File: src/rtl/my_lib.sv
// Shared types for the load/store unit: FSM states, access grains and response codes.
package my_lib;

  typedef enum logic [1:0] {
    IDLE  = 2'b00,
    ISSUE = 2'b01,
    WAIT  = 2'b10,
    DONE  = 2'b11
  } lsu_state_e;

  typedef enum logic [1:0] {
    WORD = 2'b00,
    BYTE = 2'b01,
    HALF = 2'b10
  } mem_grain_e;

  typedef enum logic [1:0] {
    OK      = 2'b00,
    ADDR    = 2'b01,
    TIMEOUT = 2'b10
  } lsu_err_e;

endpackage

File: src/rtl/lsu_lane_align.sv
// Combinational lane logic: byte enables, store-data replication, load extraction
// with sign/zero extension, and misalignment detection for a 2-bit grain code.
module lsu_lane_align
  import my_lib::*;
(
  input  logic [1:0]  i_addr_lo,
  input  logic [1:0]  i_grain,
  input  logic        i_sign,
  input  logic [31:0] i_wdata,
  input  logic [31:0] i_rdata,
  output logic [3:0]  o_be,
  output logic [31:0] o_wdata,
  output logic [31:0] o_rdata,
  output logic        o_misaligned
);

  logic [15:0] w_half;
  logic [7:0]  w_byte;

  // Grain decode; grain 2'b11 is treated as an illegal, misaligned access.
  always_comb begin
    o_be         = 4'b0000;
    o_wdata      = 32'h0000_0000;
    o_rdata      = 32'h0000_0000;
    o_misaligned = 1'b0;
    w_half       = 16'h0000;
    w_byte       = 8'h00;
    case (i_grain)
      WORD: begin
        o_be         = 4'b1111;
        o_wdata      = i_wdata;
        o_rdata      = i_rdata;
        o_misaligned = (i_addr_lo != 2'b00);
      end
      HALF: begin
        if (i_addr_lo[1]) begin
          o_be   = 4'b1100;
          w_half = i_rdata[31:16];
        end else begin
          o_be   = 4'b0011;
          w_half = i_rdata[15:0];
        end
        o_wdata      = {2{i_wdata[15:0]}};
        o_rdata      = {{16{i_sign & w_half[15]}}, w_half};
        o_misaligned = i_addr_lo[0];
      end
      BYTE: begin
        o_be = 4'b0001 << i_addr_lo;
        case (i_addr_lo)
          2'b00:   w_byte = i_rdata[7:0];
          2'b01:   w_byte = i_rdata[15:8];
          2'b10:   w_byte = i_rdata[23:16];
          2'b11:   w_byte = i_rdata[31:24];
          default: w_byte = 8'h00;
        endcase
        o_wdata      = {4{i_wdata[7:0]}};
        o_rdata      = {{24{i_sign & w_byte[7]}}, w_byte};
        o_misaligned = 1'b0;
      end
      default: begin
        o_misaligned = 1'b1;
      end
    endcase
  end

endmodule

File: src/rtl/load_store_unit.sv
// Data-memory initiator: one load/store per handshake, stalls until the response.
// Optional macro LSU_TRACE_EN prints store and address-error trace lines.
module load_store_unit
  import my_lib::*;
#(
  parameter int TIMEOUT_CYCLES = 64
) (
  input  logic        clock,
  input  logic        reset,
  input  logic        req_valid,
  output logic        req_ready,
  input  logic [31:0] req_pc,
  input  logic [31:0] req_addr,
  input  logic        req_write,
  input  logic [31:0] req_wdata,
  input  logic [1:0]  req_grain,
  input  logic        req_sign,
  output logic        resp_valid,
  output logic [31:0] resp_rdata,
  output logic [1:0]  resp_error,
  output logic        mem_req,
  output logic        mem_we,
  output logic [31:0] mem_addr,
  output logic [3:0]  mem_be,
  output logic [31:0] mem_wdata,
  input  logic        mem_gnt,
  input  logic        mem_rvalid,
  input  logic [31:0] mem_rdata
);

  localparam int TO_W = $clog2(TIMEOUT_CYCLES + 1);

  lsu_state_e  r_state;
  logic [TO_W-1:0] r_cnt;
  logic [31:0] r_pc;
  logic [31:0] r_addr;
  logic        r_write;
  logic [1:0]  r_grain;
  logic        r_sign;

  logic        r_req_ready;
  logic        r_resp_valid;
  logic [31:0] r_resp_rdata;
  lsu_err_e    r_resp_error;
  logic        r_mem_req;
  logic        r_mem_we;
  logic [31:0] r_mem_addr;
  logic [3:0]  r_mem_be;
  logic [31:0] r_mem_wdata;

  logic [1:0]  w_addr_lo;
  logic [1:0]  w_grain;
  logic        w_sign;
  logic [3:0]  w_be;
  logic [31:0] w_wdata;
  logic [31:0] w_rdata;
  logic        w_misaligned;
  logic [TO_W-1:0] w_cnt_inc;

  // In IDLE the lane logic sees the incoming request; afterwards the captured one.
  assign w_addr_lo = (r_state == IDLE) ? req_addr[1:0] : r_addr[1:0];
  assign w_grain   = (r_state == IDLE) ? req_grain     : r_grain;
  assign w_sign    = (r_state == IDLE) ? req_sign      : r_sign;
  assign w_cnt_inc = r_cnt + TO_W'(1);

  lsu_lane_align u_lane_align (
    .i_addr_lo    (w_addr_lo),
    .i_grain      (w_grain),
    .i_sign       (w_sign),
    .i_wdata      (req_wdata),
    .i_rdata      (mem_rdata),
    .o_be         (w_be),
    .o_wdata      (w_wdata),
    .o_rdata      (w_rdata),
    .o_misaligned (w_misaligned)
  );

  // Transaction FSM with all interface outputs registered.
  always_ff @(posedge clock) begin
    if (!reset) begin
      r_state      <= IDLE;
      r_cnt        <= '0;
      r_pc         <= 32'h0000_0000;
      r_addr       <= 32'h0000_0000;
      r_write      <= 1'b0;
      r_grain      <= 2'b00;
      r_sign       <= 1'b0;
      r_req_ready  <= 1'b1;
      r_resp_valid <= 1'b0;
      r_resp_rdata <= 32'h0000_0000;
      r_resp_error <= OK;
      r_mem_req    <= 1'b0;
      r_mem_we     <= 1'b0;
      r_mem_addr   <= 32'h0000_0000;
      r_mem_be     <= 4'b0000;
      r_mem_wdata  <= 32'h0000_0000;
    end else begin
      case (r_state)
        IDLE: begin
          if (req_valid) begin
            r_pc        <= req_pc;
            r_addr      <= req_addr;
            r_write     <= req_write;
            r_grain     <= req_grain;
            r_sign      <= req_sign;
            r_req_ready <= 1'b0;
            if (w_misaligned) begin
              r_state      <= DONE;
              r_resp_valid <= 1'b1;
              r_resp_error <= ADDR;
              r_resp_rdata <= 32'h0000_0000;
            end else begin
              r_state     <= ISSUE;
              r_mem_req   <= 1'b1;
              r_mem_we    <= req_write;
              r_mem_addr  <= {req_addr[31:2], 2'b00};
              r_mem_be    <= w_be;
              r_mem_wdata <= w_wdata;
            end
          end
        end
        ISSUE: begin
          if (mem_gnt) begin
            r_mem_req <= 1'b0;
            if (mem_rvalid) begin
              r_state      <= DONE;
              r_resp_valid <= 1'b1;
              r_resp_error <= OK;
              r_resp_rdata <= r_write ? 32'h0000_0000 : w_rdata;
            end else begin
              r_state <= WAIT;
              r_cnt   <= '0;
            end
          end
        end
        WAIT: begin
          // A response arriving on the timeout cycle still completes normally.
          if (mem_rvalid) begin
            r_state      <= DONE;
            r_resp_valid <= 1'b1;
            r_resp_error <= OK;
            r_resp_rdata <= r_write ? 32'h0000_0000 : w_rdata;
          end else if (w_cnt_inc == TO_W'(TIMEOUT_CYCLES)) begin
            r_state      <= DONE;
            r_resp_valid <= 1'b1;
            r_resp_error <= TIMEOUT;
            r_resp_rdata <= 32'h0000_0000;
          end else begin
            r_cnt <= w_cnt_inc;
          end
        end
        DONE: begin
          r_state      <= IDLE;
          r_req_ready  <= 1'b1;
          r_resp_valid <= 1'b0;
          r_resp_error <= OK;
          r_resp_rdata <= 32'h0000_0000;
        end
        default: begin
          r_state      <= IDLE;
          r_req_ready  <= 1'b1;
          r_resp_valid <= 1'b0;
          r_mem_req    <= 1'b0;
        end
      endcase
    end
  end

`ifdef LSU_TRACE_EN
  // Trace completed stores and address exceptions as the response is presented.
  always_ff @(posedge clock) begin
    if (reset && (r_state == DONE)) begin
      if (r_resp_error == ADDR) begin
        $display("@%h: *%h SignalException AddressError", r_pc, r_addr);
      end else if (r_write && (r_resp_error == OK)) begin
        $display("@%h: *%h <= %h", r_pc, r_mem_addr, r_mem_wdata);
      end
    end
  end
`else
  logic w_unused;
  assign w_unused = ^{r_pc, r_addr[31:2]};
`endif

  assign req_ready  = r_req_ready;
  assign resp_valid = r_resp_valid;
  assign resp_rdata = r_resp_rdata;
  assign resp_error = r_resp_error;
  assign mem_req    = r_mem_req;
  assign mem_we     = r_mem_we;
  assign mem_addr   = r_mem_addr;
  assign mem_be     = r_mem_be;
  assign mem_wdata  = r_mem_wdata;

endmodule

File: config.mk
export PLATFORM = ihp-sg13g2
export DESIGN_NAME = load_store_unit
export DESIGN_NICKNAME = d
export VERILOG_FILES = /design/src/rtl/my_lib.sv /design/src/rtl/lsu_lane_align.sv /design/src/rtl/load_store_unit.sv
export SDC_FILE = /design/constraint.sdc
export NUM_CORES = 1
export LEC_CHECK = 0
export ABC_AREA = 1
export BUFFER_PORTS_ARGS = -buffer_cell sg13g2_buf_2
export CAP_MARGIN = 20
export CORE_UTILIZATION = 47
export CTS_CLUSTER_SIZE = 6
export DETAILED_ROUTE_END_ITERATION = 12
export GPL_TIMING_DRIVEN = 0
export PLACE_DENSITY_LB_ADDON = 0.2
export SYNTH_ARGS = -nofsm -noshare
export SYNTH_HDL_FRONTEND = slang
export SYNTH_SLANG_ARGS = --single-unit
File: constraint.sdc
create_clock -name clock -period 1.4 [get_ports clock]
set_input_delay 0.07 -clock clock [delete_from_list [all_inputs] [get_ports clock]]
set_output_delay 0.07 -clock clock [all_outputs]
set_load 0.01 [all_outputs]
==> results.cfg, run 1 <==
[outcome]
status = complete, but fails checks
violations = fanout limit, setup timing

[synth]
synth.avg_cell_area_sq_um = 15.5
synth_top_area_share_pct = 51.5
yosysSeqAreaShare_pct = 51.5
synthTopCellsByArea = dfrbpq_1, a21oi_1, nand2_1
yosysWarnings = 1
synth_area_sq_um = 11300
ys.flop_type = dfrbpq_1
synth-seq-cells = 119
synthDistinctLibCells = 27
syn_inst = 733
synth_area_leader_cell = dfrbpq_1

[clocking]
path_clk_slew_ns = 0.03
cts_made_buffers = 49
clock_path_buffers = 3
htreeDepth = 5
cts_root_buffer = buf_8
clock-sinks = 119
clock_latency_ns = 0.37
cts_tree = built

[die]
rows = 40
num_io_pins = 243
die_x_um = 190
start_util_pct = 48.5
taps = 0
core-area_sq_um = 23400
die_height_um = 190
die_area_sq_um = 36200

[layout]
final_util_pct = 86.3
final_common_cell = buf_2
area_delta_synth_final_pct = 78.1
final_cell_mix = buf_2, tiehi, dfrbpq_1
antenna-diode-count = 0
nNetsFinal = 1456
layout-drive-gt1-share_pct = 37.6

[route]
wl_metal4_mm = 4.15
wl_metal3_mm = 16.0
wirelength_mm = 41.9
wl_per_cell_um = 31.6
wirelength_metal2_mm = 21.6
drc = 0
viasPerCell = 6.04
drt_iter0_markers = 700
antenna_left = 0
firstDrtPassIters = 5
vias = 8015

[worst_setup_path]
cp_max_fo = 8
worstPathRequired_ns = 1.64
endpoint_kind = flop
startpoint_type = flop
critPathArrivalTime_ns = 1.98
worstSetupPathType = reg2reg

[power_and_ir_drop]
switching_power_mw = 4.92
p_clk_share_pct = 27.9
power.density_nw_per_um2 = 868
seq_power_share_pct = 33.8
ir_drop_mv = 18.5
power.leakage_nw = 454
p_int_mw = 12.6
pwr-share-comb_pct = 38.3
sw_frac_of_total_pct = 28.1
fin_total_pwr_mw = 17.5

[timing]
finalHoldViolCount = 0
slew_viol_final = 0
setup_viol = 105
final.min_clock_period_ns = 1.73
drv_fanout = 1
tightestPinTransition_ns = 0.286
fin_setup_tns_ns = -23.47
max_freq_mhz = 577
rsz0062_at_grt = yes
fin_crit_sh_pct = 124
slew_headroom_pct = 88.6
fin_skew_ns = 0.00986
finalWorstSetupSlack_ns = -0.334

[run]
timing.max_cap.violations = 0

[grt]
grt_pass1_vias = 7498
use_metal4_pct = 1.55
grt_max_degree = 17
grt_use_metal3_pct = 19.4
grt_pass1_wl_mm = 56.6
grtUsagemetal2_pct = 37.3
antenna_found_initial = 0
top_usage_layer = Metal2
grt_usage_pct = 14.0
gr-total-overflow = 0

[place]
place.port_buffers = 207
hpwl_mm = 23.5
gp_congestion = 0.566
dpl_worst_slack_ns = -1.09

[min_path]
min_path_type = in2reg
[metal layers]
layer   share of wire [%]  vias up
Metal1                  -     3604
Metal2                 52     3815
Metal3                 38      586
Metal4                9.9       10
Metal5               0.16        -
[power groups by stage]
stage | Sequential [mW] | Clock [mW] | Combinational [mW]
global route | 5.96 | 5.05 | 7.06
floorplan | 5.99 | 0 | 2.10
finish | 5.92 | 4.88 | 6.71
CTS | 5.87 | 4.77 | 5.73
detailed placement | 5.90 | 0 | 3.67
global placement | 5.87 | 0 | 3.48
[worst paths after layout]
| kind | start | endpoint | slack (ns) | depth (start not counted) |
|---|---|---|---|---|
| setup reg to reg | r_state[1] | resp_rdata[8] | -0.33 | 16 |
| setup / recovery | r_state[1] | resp_rdata[8] | -0.33 | 16 |
| hold / removal | mem_rdata[5] | resp_rdata[5] | 0.02 | 5 |
| hold reg to reg | mem_addr[24] | mem_addr[24] | 0.29 | 2 |
[flip-flops by register name (all words and copies together) (netlist names)]
register and flops:
mem_wdata 32, r_sign 1, mem_be 4, resp_valid 1
req_ready 1, mem_addr 30, r_addr 2, r_write 1
mem_req 1, r_cnt 7, r_state 2, mem_we 1
r_grain 2, resp_rdata 32, resp_error 2
[area by class of cell]
cell class	instances	area [sq um]
sequential	119	5830
fill	692	3200
buffer	48	1040
inverter	62	390
clock buffer	49	1500
multi-input combinational	495	4810
timing repair buffer	423	5660
clock inverter	9	49.0
tie	121	878
[stage by stage]
stage / hold slack (ns) / area (sq um) / instances
6_report: 0.0151 / 20200 / 1326
4_1_cts: 0.000489 / 19300 / 1295
2_1_floorplan: 0.193 / 12200 / 852
5_1_grt: 0.0174 / 20200 / 1326
3_5_place_dp: 0.275 / 14400 / 1107
3_3_place_gp: 0.272 / 14100 / 1059
[cell families (layout without fill, tap and decap cells)]
logic type	after synthesis	after routing	share of synthesized area (%)
compound gates	238	238	20.2
buf+inv	117	591	9.50
flops	119	119	51.5
other cells	2	121	0.128
simple gates	257	257	18.7
[synth_stat cells (13+ instances only)]
cell type	number
o21ai_1	85
a21oi_2	13
buf_2	14
dfrbpq_1	119
nor2_1	25
nand2_1	131
inv_1	56
nand3_1	38
buf_1	20
nand2_2	25
a21oi_1	122
[worst max-delay path, cell delays in order, from the launching register on]
cell	delay, ns
dfrbpq_2	0.19
nor2_2	0.13
buf_8	0.12
nand2_2	0.05
o21ai_1	0.11
buf_1	0.14
nand2_2	0.06
nor2b_2	0.07
nor2_2	0.05
nand2_2	0.05
nand3_1	0.12
buf_8	0.14
buf_8	0.08
buf_8	0.07
nand3_1	0.05
nand2_1	0.09
a21oi_1	0.10
[timing repair]
item                                    CTS  global route
hold endpoints to repair                 74             0
pin swaps                                43            48
gates resized for setup                 208            97
setup buffers                            61            39
endpoints found under the setup margin  114           115
hold buffers                             73             0
Note: power is estimated with default switching activity, not from simulation.
==> inputs of run 2 (changes only) <==
--- a/config.mk
+++ b/config.mk
@@ -8,7 +8,7 @@
 export ABC_AREA = 1
 export BUFFER_PORTS_ARGS = -buffer_cell sg13g2_buf_2
 export CAP_MARGIN = 20
-export CORE_UTILIZATION = 47
+export CORE_UTILIZATION = 50
 export CTS_CLUSTER_SIZE = 6
 export DETAILED_ROUTE_END_ITERATION = 12
 export GPL_TIMING_DRIVEN = 0
==> constraint.sdc (replaced) <==
create_clock -name clock -period 1.7 [get_ports clock]
set_input_delay 0.085 -clock clock [delete_from_list [all_inputs] [get_ports clock]]
set_output_delay 0.085 -clock clock [all_outputs]
set_load 0.01 [all_outputs]
==> run 2 against run 1 <==
The run ends with fanout limit unresolved. Sequential share of layout area increased by 3.1 points. Clock skew shrank 0.0034 ns. Via count decreased by 10%. Die area down 4.9%. Fmax increased by 4.6%. Flip-flop and latch count unchanged. Worst setup slack better by 0.38 ns. Cell area is 9.6% lower. Register-to-register slack better by 0.38 ns. Core utilization down 4.0 points. Critical endpoint is now resp_rdata[29]. Largest cell class is now flip-flops and latches. Highest routed layer unchanged.
==> results.cfg, run 2 (synthesis results as in run 1) <==
[timing]
tightestPinTransition_ns = 0.267
setup_viol = 0
slew_viol_final = 0
final.min_clock_period_ns = 1.66
fin_worst_hold_slack_ns = 0.0198
rsz0062_at_grt = yes
max_freq_mhz = 603
slew_headroom_pct = 89.4
finalHoldViolCount = 0
fin_crit_sh_pct = 97.5
fin_skew_ns = 0.00644
drv_fanout = 1

[layout]
multi_input_area_sq_um = 4520
nNetsFinal = 1412
final_cell_mix = buf_2, nand2_1, tiehi
fill_cells = 793
layout-drive-gt1-share_pct = 32.1
final_common_cell = buf_2
final_util_pct = 82.3
layout.cells.non_filler = 1282
regArea_sq_um = 5830
area_delta_synth_final_pct = 61.0
design_area_sq_um = 18200
antenna-diode-count = 0

[route]
firstDrtPassIters = 5
wirelength_mm = 35.3
drc = 0
wl_metal4_mm = 2.60
wl_per_cell_um = 27.5
wl_metal3_mm = 13.9
viasPerCell = 5.60
wirelength_metal2_mm = 18.7
vias = 7181
drt_iter0_markers = 615
antenna_left = 0

[power_and_ir_drop]
power.density_nw_per_um2 = 702
fin_total_pwr_mw = 12.8
power.leakage_nw = 439
ir_drop_mv = 10.8

[grt]
grt_pass1_vias = 7073
gr-total-overflow = 0
grt_pass1_wl_mm = 51.3
antenna_found_initial = 0
grt_usage_pct = 13.4
grt_max_degree = 17

[clocking]
clock_latency_ns = 0.37
cts_made_buffers = 49
path_clk_slew_ns = 0.02
cts_tree = built
clock-sinks = 119
cts_root_buffer = buf_8
htreeDepth = 5
clock_path_buffers = 3

[die]
core-area_sq_um = 22100
rows = 39
die_height_um = 186
start_util_pct = 51.1
die_x_um = 186
num_io_pins = 243
taps = 0
die_area_sq_um = 34400

[outcome]
violations = fanout limit
status = complete, but fails checks

[place]
gp_congestion = 0.567
place_inst = 1107
hpwl_mm = 23.7
postPlaceCellArea_sq_um = 14400
place.port_buffers = 207

[min_path]
whs_path_depth = 5
worstHoldStart = mem_rdata[0]
min_to = resp_rdata[0]
min_path_type = in2reg

[worst_setup_path]
worstPathRequired_ns = 1.94
critPathArrivalTime_ns = 1.90
r2r-start = r_state[0]
cp_max_fo = 8
r2r_slack_ns = 0.04
reg2reg_depth = 18
startpoint_type = flop
worstSetupPathType = reg2reg
rr_endpoint = resp_rdata[29]
endpoint_kind = flop

[run]
timing.max_cap.violations = 0
==> run 2: how the worst max path moves through the flow <==
stage | depth (start not counted) | slack (ns) | to | startpoint
global placement | 14 | 0.13 | resp_rdata[11] | r_state[1]
CTS | 18 | 0.0003 | resp_rdata[15] | r_state[1]
global route | 17 | -0.05 | resp_rdata[18] | r_state[1]
detailed placement | 18 | -0.79 | mem_addr[29] | r_state[1]
floorplan | 15 | 0.32 | resp_rdata[30] | r_state[1]
finish | 18 | 0.04 | resp_rdata[29] | r_state[0]
==> run 2: critical path, stage by stage (launching register included) <==
cell	delay (ns)
dfrbpq_2	0.19
nor2_2	0.10
buf_8	0.11
a21oi_2	0.08
buf_1	0.10
nor2_2	0.07
buf_8	0.08
buf_16	0.07
nand2_2	0.07
inv_4	0.05
buf_16	0.07
nand2_2	0.05
nand2_2	0.04
nand2_2	0.08
buf_8	0.10
buf_8	0.08
nand3_1	0.05
nand2_2	0.07
a21oi_2	0.06
==> run 2: final cells by class <==
| type | instances | area share, % |
|---|---|---|
| inverters | 62 | 2.05 |
| multi-input cells | 495 | 24.8 |
| clock inverters | 9 | 0.269 |
| repair buffers | 375 | 23.7 |
| plain buffers | 52 | 4.09 |
| flip-flops and latches | 119 | 32.0 |
| tie cells | 121 | 4.82 |
| clock buffers | 49 | 8.25 |
==> run 2: metal layers <==
layer / track usage, % / part of all wire [%]
Metal5: 0 / 0.068
Metal4: 1.00 / 7.4
Metal3: 19.0 / 39
Metal2: 35.4 / 53
==> run 2: where the power goes <==
group	internal, mW	switching [mW]
clock	2.80	1.15
sequential	4.64	0.212
combinational	1.87	2.13
==> run 2: what timing repair did <==
action	CTS	global route
gates cloned	0	0
gates resized for setup	62	62
pin swaps	11	20
setup endpoints to repair	103	83
hold buffers	72	0
setup buffers	25	28
hold endpoints to repair	73	0
==> run 2: through the flow <==
step | setup TNS (ns) | worst slack, ns
floorplan | 0 | 0.321
global placement | 0 | 0.127
detailed placement | -56.48 | -0.792
CTS | 0 | 0.000258
global route | -1.29 | -0.0461
finish | 0 | 0.0429
==> inputs of run 3 (changes only) <==
--- a/config.mk
+++ b/config.mk
@@ -5,8 +5,7 @@
 export SDC_FILE = /design/constraint.sdc
 export NUM_CORES = 1
 export LEC_CHECK = 0
-export ABC_AREA = 1
-export BUFFER_PORTS_ARGS = -buffer_cell sg13g2_buf_2
+export BUFFER_PORTS_ARGS = -buffer_cell sg13g2_buf_1
 export CAP_MARGIN = 20
 export CORE_UTILIZATION = 50
 export CTS_CLUSTER_SIZE = 6
==> run 3 against run 2 <==
The run still ends with fanout limit unresolved. Sequential share of layout area shrank 0.33 points. Power shrank 18%. Combinational power shrank 44%. Synthesized cell count grew 5.6%. Non-clock buffer count grew 9.
==> results.cfg, run 3 <==
[timing]
slew_viol_final = 0
finalWorstSetupSlack_ns = 0.0853
setup_viol = 0
fin_crit_sh_pct = 95.0
final.min_clock_period_ns = 1.61
drv_fanout = 1
max_freq_mhz = 619
fin_setup_tns_ns = 0
slew_headroom_pct = 87.8
fin_skew_ns = 0.00593
finalHoldViolCount = 0
tightestPinTransition_ns = 0.305

[worst_setup_path]
cp_max_fo = 8
worstSetupPathType = reg2reg
worstPathRequired_ns = 1.95
slowest_delay_ns = 0.22
startpoint_type = flop
endpoint_kind = flop
cp_cell_sequence = buf_8 -> nor2_2 -> buf_2 -> mux2_2 -> buf_8 -> mux4_1 -> a21o_1 -> buf_8 -> buf_8 -> buf_4 -> a21o_1
crit_buf_inv = 6
critPathTopFamily = buffers and inverters
critPathArrivalTime_ns = 1.86
r2r_slack_ns = 0.09
timing.critical_path.mode_cell = buf_8
cp_slowest_cell = mux4_1

[die]
die_x_um = 195
start_util_pct = 51.6
rows = 41
core-area_sq_um = 24700
num_io_pins = 243
taps = 0
die_height_um = 195
die_area_sq_um = 37900

[grt]
grt_pass1_vias = 7720
grt_max_degree = 17
antenna_found_initial = 0
grt_usage_pct = 12.7
grt_pass1_wl_mm = 55.4
gr-total-overflow = 0

[layout]
fill_cells = 1109
area_delta_synth_final_pct = 44.4
nNetsFinal = 1421
antenna-diode-count = 0
final_cell_mix = buf_1, dfrbpq_1, tiehi
layout-drive-gt1-share_pct = 13.6
final_common_cell = buf_1

[power_and_ir_drop]
ir_drop_mv = 35.1
power.density_nw_per_um2 = 570
power.leakage_nw = 538

[route]
viasPerCell = 6.02
vias = 7778
wl_per_cell_um = 28.4
antenna_left = 0
firstDrtPassIters = 5
wirelength_mm = 36.7
drt_iter0_markers = 710
drc = 0

[place]
gp_congestion = 0.580
hpwl_mm = 27.8
dpl_worst_slack_ns = -0.333
place.port_buffers = 205

[synth]
synth_most_common_cell = dfrbpq_1
synth_area_leader_cell = dfrbpq_1
synth_common_cells = dfrbpq_1, nand3_1, o21ai_1
synthTopCellsByArea = dfrbpq_1, nand3_1, o21ai_1
synth_area_sq_um = 12700
synth-seq-cells = 119
synth.avg_cell_area_sq_um = 16.5
yosysWarnings = 1
syn_inst = 774
synth_top_area_share_pct = 45.7
synthDistinctLibCells = 36
ys.flop_type = dfrbpq_1
yosysSeqAreaShare_pct = 45.7

[clocking]
cts_root_buffer = buf_8
htreeDepth = 5
clock_path_buffers = 3
path_clk_slew_ns = 0.03
clock-sinks = 119
cts_made_buffers = 49
clock_latency_ns = 0.37
cts_tree = built

[run]
timing.max_cap.violations = 0

[outcome]
status = complete, but fails checks
violations = fanout limit

[min_path]
min_path_type = in2reg
-- run 3: cell count changes in the layout (fill, tap and decap cells not counted), moves of 42 or more --
| cell | delta |
|---|---|
| buf_1 | +189 |
| buf_2 | -169 |
| nand2_1 | -77 |
| a21oi_1 | -50 |
| nand3_1 | +45 |
| a21o_1 | +44 |
| inv_1 | -42 |
-- run 3: area by class of cell --
| cell class | count | area (sq um) | area share, % |
|---|---|---|---|
| flip-flops and latches | 119 | 5830 | 31.7 |
| multi-input cells | 543 | 5680 | 30.8 |
| repair buffers | 341 | 3230 | 17.5 |
| clock buffers | 49 | 1500 | 8.17 |
| plain buffers | 95 | 1170 | 6.34 |
| tie cells | 121 | 878 | 4.77 |
| inverters | 14 | 76.2 | 0.414 |
| clock inverters | 9 | 49.0 | 0.266 |
-- run 3: per-layer routing --
layer / part of all wire [%] / track usage [%] / routed length, um / up-vias
Metal3: 44 / 19.3 / 16000 / 338
Metal4: 6.0 / 0.637 / 2190 / 14
Metal1: - / - / - / 3797
Metal2: 50 / 32.4 / 18400 / 3629
Metal5: 0.22 / 0 / 80 / -
-- run 3: worst min-delay path, cell delays in order --
cell,delay (ns)
buf_1,0.10
a221oi_1,0.13
nor3_1,0.04
-- run 3: kinds of logic after synthesis --
logic type / count (synthesis) / share of synthesized area, %
and+or+nand+nor: 298 / 21.9
AOI/OAI and AO/OA: 211 / 17.5
DFF: 119 / 45.7
buffers and inverters: 110 / 9.72
muxes: 33 / 4.95
other: 2 / 0.114
xor gates and xnor gates: 1 / 0.114
-- run 3: report_power, final --
group	internal [mW]	total, mW	switching, mW
clock	2.80	3.93	1.13
sequential	4.21	4.30	0.0957
combinational	1.08	2.26	1.18
total	8.09	10.5	2.40
-- run 3: what timing repair did --
action                                  4_1_cts  5_1_grt
resized for setup                            27       43
setup buffers                                 2        3
pin swaps                                     2       11
hold buffers                                 62        0
endpoints found under the setup margin       91       94
endpoints found under the hold margin        60        0
-- run 3: path summary, 6_finish.rpt --
check,from,cells after the start,to
worst max register to register,r_state[1],11,resp_rdata[28]
worst min register to register,r_cnt[6],2,r_cnt[6]
worst min-delay path,req_wdata[3],3,mem_wdata[19]
worst max-delay path,r_state[1],11,resp_rdata[28]
-- run 3: stage by stage --
step	std cells	total power [mW]	util [%]	area, sq um	hold WS, ns
floorplan	893	5.65	-	13600	0.191
global placement	1098	6.21	61.1	15100	0.259
detailed placement	1167	6.35	63.2	15600	0.261
CTS	1289	10.4	73.9	18200	0.00188
global route	1291	10.9	74.5	18400	0.00467
finish	1291	10.5	74.5	18400	0.0255
